### config.mk
export PLATFORM = asap7
export DESIGN_NAME = sha256_block_compressor_flat
export DESIGN_NICKNAME = d
export VERILOG_FILES = /design/src/rtl/sha256_pkg.sv /design/src/rtl/sha256_block_compressor_if.sv /design/src/rtl/sha256_msg_schedule.sv /design/src/rtl/sha256_block_compressor.sv /design/src/flat_wrapper.sv
export SDC_FILE = /design/constraint.sdc
export NUM_CORES = 2
export LEC_CHECK = 0
export ABC_CLOCK_PERIOD_IN_PS = 1185
export BUFFER_PORTS_ARGS = -buffer_cell BUFx2_ASAP7_75t_R
export CAP_MARGIN = 0
export CORE_UTILIZATION = 35
export CORNER = BC
export CTS_CLUSTER_SIZE = 12
export DETAILED_ROUTE_END_ITERATION = 16
export SYNTH_ARGS = -nofsm -noshare
export SYNTH_HDL_FRONTEND = slang
export SYNTH_SLANG_ARGS = --single-unit
### constraint.sdc
# times in ps, capacitances in fF
create_clock -name clk -period 1185 [get_ports clk]
set_input_delay 59.25 -clock clk [delete_from_list [all_inputs] [get_ports clk]]
set_output_delay 59.25 -clock clk [all_outputs]
set_load 5 [all_outputs]
### src/rtl/sha256_pkg.sv
// SHA-256 constants, FSM state type and the round/schedule mixing functions,
// shared by the padding stage and the block compressor.
package sha256_pkg;

  localparam int unsigned WORD_W  = 32;
  localparam int unsigned BLOCK_W = 512;
  localparam int unsigned HASH_W  = 256;

  typedef logic [WORD_W-1:0] word_t;

  typedef enum logic [1:0] {IDLE, ROUND, FINAL, OUT} state_e;

  localparam word_t K [0:63] = '{
    32'h428a2f98, 32'h71374491, 32'hb5c0fbcf, 32'he9b5dba5, 32'h3956c25b, 32'h59f111f1, 32'h923f82a4, 32'hab1c5ed5,
    32'hd807aa98, 32'h12835b01, 32'h243185be, 32'h550c7dc3, 32'h72be5d74, 32'h80deb1fe, 32'h9bdc06a7, 32'hc19bf174,
    32'he49b69c1, 32'hefbe4786, 32'h0fc19dc6, 32'h240ca1cc, 32'h2de92c6f, 32'h4a7484aa, 32'h5cb0a9dc, 32'h76f988da,
    32'h983e5152, 32'ha831c66d, 32'hb00327c8, 32'hbf597fc7, 32'hc6e00bf3, 32'hd5a79147, 32'h06ca6351, 32'h14292967,
    32'h27b70a85, 32'h2e1b2138, 32'h4d2c6dfc, 32'h53380d13, 32'h650a7354, 32'h766a0abb, 32'h81c2c92e, 32'h92722c85,
    32'ha2bfe8a1, 32'ha81a664b, 32'hc24b8b70, 32'hc76c51a3, 32'hd192e819, 32'hd6990624, 32'hf40e3585, 32'h106aa070,
    32'h19a4c116, 32'h1e376c08, 32'h2748774c, 32'h34b0bcb5, 32'h391c0cb3, 32'h4ed8aa4a, 32'h5b9cca4f, 32'h682e6ff3,
    32'h748f82ee, 32'h78a5636f, 32'h84c87814, 32'h8cc70208, 32'h90befffa, 32'ha4506ceb, 32'hbef9a3f7, 32'hc67178f2
  };

  localparam word_t IV [0:7] = '{
    32'h6a09e667, 32'hbb67ae85, 32'h3c6ef372, 32'ha54ff53a,
    32'h510e527f, 32'h9b05688c, 32'h1f83d9ab, 32'h5be0cd19
  };

  function automatic word_t rotr(input word_t x, input int unsigned n);
    return (x >> n) | (x << (WORD_W - n));
  endfunction

  function automatic word_t big_sigma0(input word_t x);
    return rotr(x, 2) ^ rotr(x, 13) ^ rotr(x, 22);
  endfunction

  function automatic word_t big_sigma1(input word_t x);
    return rotr(x, 6) ^ rotr(x, 11) ^ rotr(x, 25);
  endfunction

  function automatic word_t small_sigma0(input word_t x);
    return rotr(x, 7) ^ rotr(x, 18) ^ (x >> 3);
  endfunction

  function automatic word_t small_sigma1(input word_t x);
    return rotr(x, 17) ^ rotr(x, 19) ^ (x >> 10);
  endfunction

  function automatic word_t ch(input word_t e, input word_t f, input word_t g);
    return (e & f) ^ (~e & g);
  endfunction

  function automatic word_t maj(input word_t a, input word_t b, input word_t c);
    return (a & b) ^ (a & c) ^ (b & c);
  endfunction

endpackage

### src/rtl/sha256_block_compressor_if.sv
// Padded-block input and digest output handshakes of the block compressor.
interface sha256_block_compressor_if;
  import sha256_pkg::*;

  logic                blk_valid;
  logic                blk_ready;
  logic [0:BLOCK_W-1]  blk_data;
  logic                blk_first;
  logic                blk_last;
  logic                digest_valid;
  logic                digest_ready;
  logic [0:HASH_W-1]   digest;
  logic                busy;

  modport master (
    output blk_valid, blk_data, blk_first, blk_last, digest_ready,
    input  blk_ready, digest_valid, digest, busy
  );

  modport slave (
    input  blk_valid, blk_data, blk_first, blk_last, digest_ready,
    output blk_ready, digest_valid, digest, busy
  );
endinterface

### src/rtl/sha256_msg_schedule.sv
// 16-word message schedule window: W_t is always the head word; each shift
// appends W_(t+16), computed from the words currently in the window.
module sha256_msg_schedule
  import sha256_pkg::*;
(
  input  logic               clk,
  input  logic               load,
  input  logic               shift,
  input  logic [0:BLOCK_W-1] block,
  output word_t              w_t
);

  word_t win_q [16];
  word_t next_w;

  assign next_w = small_sigma1(win_q[14]) + win_q[9] + small_sigma0(win_q[1]) + win_q[0];
  assign w_t    = win_q[0];

  always_ff @(posedge clk) begin
    if (load) begin
      for (int i = 0; i < 16; i++) win_q[i] <= block[32*i +: 32];
    end else if (shift) begin
      for (int i = 0; i < 15; i++) win_q[i] <= win_q[i+1];
      win_q[15] <= next_w;
    end
  end

endmodule

### src/rtl/sha256_block_compressor.sv
// Iterative SHA-256 compression, one round per cycle, chaining H across the
// blocks of a message and holding the digest in a single output buffer.
module sha256_block_compressor
  import sha256_pkg::*;
#(
  parameter int unsigned ROUNDS = 64
) (
  input logic                      clk,
  input logic                      reset,
  sha256_block_compressor_if.slave bus
);

  if (ROUNDS != 64) begin : g_rounds_guard
    $error("sha256_block_compressor: ROUNDS must be 64");
  end

  localparam logic [5:0] LAST_ROUND = 6'(ROUNDS - 1);

  state_e            state_q;
  logic [5:0]        round_q;
  logic              last_q;
  word_t             hv_q   [8];
  word_t             work_q [8];
  logic              blk_ready_q;
  logic              digest_valid_q;
  logic              busy_q;
  logic [0:HASH_W-1] digest_q;

  logic  accept;
  word_t chain [8];
  word_t hsum  [8];
  word_t t1, t2;
  word_t w_t;

  assign accept           = bus.blk_valid && blk_ready_q;
  assign bus.blk_ready    = blk_ready_q;
  assign bus.digest_valid = digest_valid_q;
  assign bus.digest       = digest_q;
  assign bus.busy         = busy_q;

  sha256_msg_schedule u_sched (
    .clk   (clk),
    .load  (accept),
    .shift (state_q == ROUND),
    .block (bus.blk_data),
    .w_t   (w_t)
  );

  // work_q[0..7] are the working variables a..h
  always_comb begin
    t1 = work_q[7] + big_sigma1(work_q[4]) + ch(work_q[4], work_q[5], work_q[6])
       + K[round_q] + w_t;
    t2 = big_sigma0(work_q[0]) + maj(work_q[0], work_q[1], work_q[2]);
    for (int i = 0; i < 8; i++) begin
      chain[i] = bus.blk_first ? IV[i] : hv_q[i];
      hsum[i]  = hv_q[i] + work_q[i];
    end
  end

  always_ff @(posedge clk) begin
    if (reset) begin
      state_q        <= IDLE;
      round_q        <= '0;
      last_q         <= 1'b0;
      blk_ready_q    <= 1'b1;
      digest_valid_q <= 1'b0;
      busy_q         <= 1'b0;
      digest_q       <= '0;
      for (int i = 0; i < 8; i++) begin
        hv_q[i]   <= IV[i];
        work_q[i] <= '0;
      end
    end else begin
      case (state_q)
        IDLE: begin
          if (accept) begin
            for (int i = 0; i < 8; i++) begin
              hv_q[i]   <= chain[i];
              work_q[i] <= chain[i];
            end
            round_q     <= '0;
            last_q      <= bus.blk_last;
            blk_ready_q <= 1'b0;
            busy_q      <= 1'b1;
            state_q     <= ROUND;
          end
        end
        ROUND: begin
          work_q[0] <= t1 + t2;
          work_q[1] <= work_q[0];
          work_q[2] <= work_q[1];
          work_q[3] <= work_q[2];
          work_q[4] <= work_q[3] + t1;
          work_q[5] <= work_q[4];
          work_q[6] <= work_q[5];
          work_q[7] <= work_q[6];
          round_q   <= round_q + 6'd1;
          if (round_q == LAST_ROUND) state_q <= FINAL;
        end
        FINAL: begin
          for (int i = 0; i < 8; i++) hv_q[i] <= hsum[i];
          if (last_q) begin
            digest_q       <= {hsum[0], hsum[1], hsum[2], hsum[3],
                               hsum[4], hsum[5], hsum[6], hsum[7]};
            digest_valid_q <= 1'b1;
            state_q        <= OUT;
          end else begin
            blk_ready_q <= 1'b1;
            busy_q      <= 1'b0;
            state_q     <= IDLE;
          end
        end
        OUT: begin
          // H stays as-is; the next message must start with blk_first
          if (bus.digest_ready) begin
            digest_valid_q <= 1'b0;
            blk_ready_q    <= 1'b1;
            busy_q         <= 1'b0;
            state_q        <= IDLE;
          end
        end
        default: state_q <= IDLE;
      endcase
    end
  end

endmodule

### src/flat_wrapper.sv
// flat-port wrapper written by rule: the top's interface ports become plain ports
module sha256_block_compressor_flat import sha256_pkg::*;
#(
  parameter int unsigned ROUNDS = 64
)
  (clk, reset, bus_blk_valid, bus_blk_data, bus_blk_first, bus_blk_last, bus_digest_ready, bus_blk_ready, bus_digest_valid, bus_digest, bus_busy);
  sha256_block_compressor_if bus_i ();
  input logic clk;
  input logic reset;
  input wire logic [$bits(bus_i.blk_valid)-1:0] bus_blk_valid;
  input wire logic [$bits(bus_i.blk_data)-1:0] bus_blk_data;
  input wire logic [$bits(bus_i.blk_first)-1:0] bus_blk_first;
  input wire logic [$bits(bus_i.blk_last)-1:0] bus_blk_last;
  input wire logic [$bits(bus_i.digest_ready)-1:0] bus_digest_ready;
  output wire logic [$bits(bus_i.blk_ready)-1:0] bus_blk_ready;
  output wire logic [$bits(bus_i.digest_valid)-1:0] bus_digest_valid;
  output wire logic [$bits(bus_i.digest)-1:0] bus_digest;
  output wire logic [$bits(bus_i.busy)-1:0] bus_busy;
  assign bus_i.blk_valid = bus_blk_valid;
  assign bus_i.blk_data = bus_blk_data;
  assign bus_i.blk_first = bus_blk_first;
  assign bus_i.blk_last = bus_blk_last;
  assign bus_i.digest_ready = bus_digest_ready;
  assign bus_blk_ready = bus_i.blk_ready;
  assign bus_digest_valid = bus_i.digest_valid;
  assign bus_digest = bus_i.digest;
  assign bus_busy = bus_i.busy;
  sha256_block_compressor #(.ROUNDS(ROUNDS)) u_core (.clk(clk), .reset(reset), .bus(bus_i));
endmodule
==> results_dict.tcl <==
set metrics [dict create \
    crit_type "reg -> reg" \
    setup_tns_ps 0 \
    ys_seq_elements 1292 \
    drt_iter0_drc 3348 \
    syn-instance-count 9473 \
    antenna_left 0 \
    gp_congestion 0.6466 \
    io_pins 777 \
    max_slew_margin_pct -9.473 \
    synth.cell_area_um2 1225 \
    first_global_vias 89800 \
    violations "hold timing, slew limit" \
    netlist_top_cells_count "1,292 x DFFHQNx1, 1,081 x INVx1, 894 x NAND2x1" \
    path_delay_family "adder cells" \
    core-area_um2 3480 \
    finalCriticalPeriod_ps 1053 \
    max_cap_violations 0 \
    async_reset_ff_share_pct 0 \
    ys_seq_area_share_pct 30.74 \
    dieHeight_um 61.17 \
    hold_class "in -> reg" \
    synth.distinct_cells 45 \
    crit_path_end_kind "flop" \
    nNetsFinal 12340 \
    setup_viol 0 \
    crit_slowest_cell "DFFHQNx1" \
    cts_resized 0 \
    worst_slack_ps 131.6 \
    synth_top_cell_by_area "DFFHQNx1" \
    synth_ff_type "DFFHQNx1" \
    crit_fanout 29 \
    status "finished with violations" \
    num_antenna_cells 0 \
    grt_max_degree 146 \
    grt_overflow_total 0 \
    htreeDepth 3 \
    synth.most_common_cell "DFFHQNx1" \
    root_buffer "BUFx16f" \
    clkSinkCount 1292 \
    via_per_inst 8.364 \
    start_kind "flop" \
    wl_m4_um 5908 \
    ys_top_cells_by_area "DFFHQNx1 31%, XNOR2x2 8.0%, OA211x2 7.9%, NAND2x1 6.4%, AO21x1 6.3%" \
    syn_nets 10200 \
    crit_buf_inv 4 \
    grt_pass1_wl_um 60850 \
    rsz0062_at_grt "no" \
    cts_buffers 121 \
    ys_warn_count 1 \
    clk_latency_ps 112 \
    routed_wl_um 43860 \
    dr_wl_m3_um 21890 \
    die_x_um 61.17 \
    area_growth_pct 18.23 \
    critPathArrivalTime_ps 1137 \
    cts_tree "done" \
    fin_crit_sh_pct 88.90 \
    avgRoutedWirePerCell_um 3.576 \
    synth.top_cell.area_share_pct 30.74 \
    drt-m2-wl_um 14220 \
    vias 102600 \
    hpwlAfterDp_um 31020 \
    track_usage_pct 13.41 \
    dieArea_um2 3742 \
    worst_ep_required_time_ps 1269 \
    route.detailed.drc 0 \
    num_rows 218 \
    post-place-ws_ps 160.8 \
    start_util_pct 35.21 \
    dr.pass1.iters 6 \
    cts.clk_slew.worst_paths_ps 14 \
    timing.fmax_mhz 949.3 \
    worstMarginPinSlew_ps 350.3 \
    cts_buffer_depth 4 \
    hold_violations 1 \
    slew_viol_final 90 \
    whs_ps -0.1714 \
    port_buffers 776 \
    drive_above_1_share_pct 52.63 \
    slowest_delay_ps 102 \
    skew_ps 18.97 \
    top_layer_used "M7" \
    avgSynthCellArea_um2 0.1294 \
]
registers in the layout, indices dropped and copies added (netlist names):
name,cells
u_core.round_q,6
u_core.bus.digest_valid,1
u_core.work_q,256
u_core.state_q,2
u_core.last_q,1
u_core.bus.busy,1
u_core.bus.blk_ready,1
u_core.bus.digest,256
u_core.hv_q,256
u_core.u_sched.win_q,512
through the flow:
| stage | cell area, um^2 | utilization [%] | std cells |
|---|---|---|---|
| final | 1449 | 41.63 | 12270 |
| after global routing | 1449 | 41.63 | 12270 |
| after CTS | 1447 | 41.57 | 12260 |
| after detailed placement | 1244 | 35.75 | 10090 |
| after global placement | 1244 | 35.75 | 10090 |
| after floorplan | 1225 | - | 9473 |
path summary, 6_finish.rpt:
kind                          start                          end  slack (ps)  depth (start not counted)
setup / recovery  u_core.round_q[5]         u_core.work_q[0][30]         132                         33
hold / removal    bus_blk_data[510]  u_core.u_sched.win_q[0][30]        -0.2                          5
setup reg to reg  u_core.round_q[5]         u_core.work_q[0][30]         132                         33
hold reg to reg     u_core.bus.busy              u_core.bus.busy          35                          1
routing by layer:
| layer | vias up | GRT usage, % |
|---|---|---|
| M7 | - | 0.02048 |
| M6 | 2 | 0.003252 |
| M5 | 19 | 3.304 |
| M4 | 1205 | 4.981 |
| M3 | 8796 | 28.56 |
| M2 | 56670 | 28.30 |
| M1 | 35900 | - |
layout make-up:
cell class	instances	area, um^2
inverters	1082	47.41
clock buffers	126	52.65
repair buffers	2895	214.6
clock inverters	3	0.9623
fillers	15620	2032
multi-input cells	6212	737.3
well taps	656	19.13
flip-flops and latches	1292	376.8
cell families after synthesis:
kind of cell	count (synthesis)	share of synthesized area (%)
compound gates	2963	27.62
buf+inv	1969	9.154
simple gates	1692	12.22
flops	1292	30.74
xor+xnor	969	12.70
fa+ha+maj	588	7.564
cells in the final DEF, fill, tap and decap left out, types with 92 or more instances in the layout:
master	synthesis	routed
NOR2x1	93	92
INVx1	1081	1079
OAI22x1	121	121
OA211x2	832	832
OA222x2	100	100
OR2x2	183	181
AND2x2	198	196
AO21x1	876	875
MAJx2	375	375
AOI21x1	156	156
AND3x1	105	103
BUFx24	0	113
XOR2x2	342	342
AOI22x1	123	123
OAI21x1	151	151
DFFHQNx1	1292	1290
XNOR2x2	615	615
BUFx2	885	2823
OR3x1	154	151
OA21x2	307	307
NAND2x1	894	891
FAx1	213	213
what timing repair did:
action / 4_1_cts / 5_1_grt
setup endpoints to repair: 0 / 0
setup buffers: 0 / 0
hold endpoints to repair: 523 / 0
hold buffers: 2044 / 0
worst register-to-register path: cells and delay by family, from the launching register on:
kind,cells,stage delay [ps]
AO/OA/AOI/OAI,12,248
XOR/XNOR,4,124
adder cells (fa/ha/maj),6,263
buffers and inverters,4,54
flip-flops,1,102
AND/OR/NAND/NOR,7,247
Power is not shown: default switching activity piles up to over one toggle a cycle in this logic, so the estimate is an artifact.
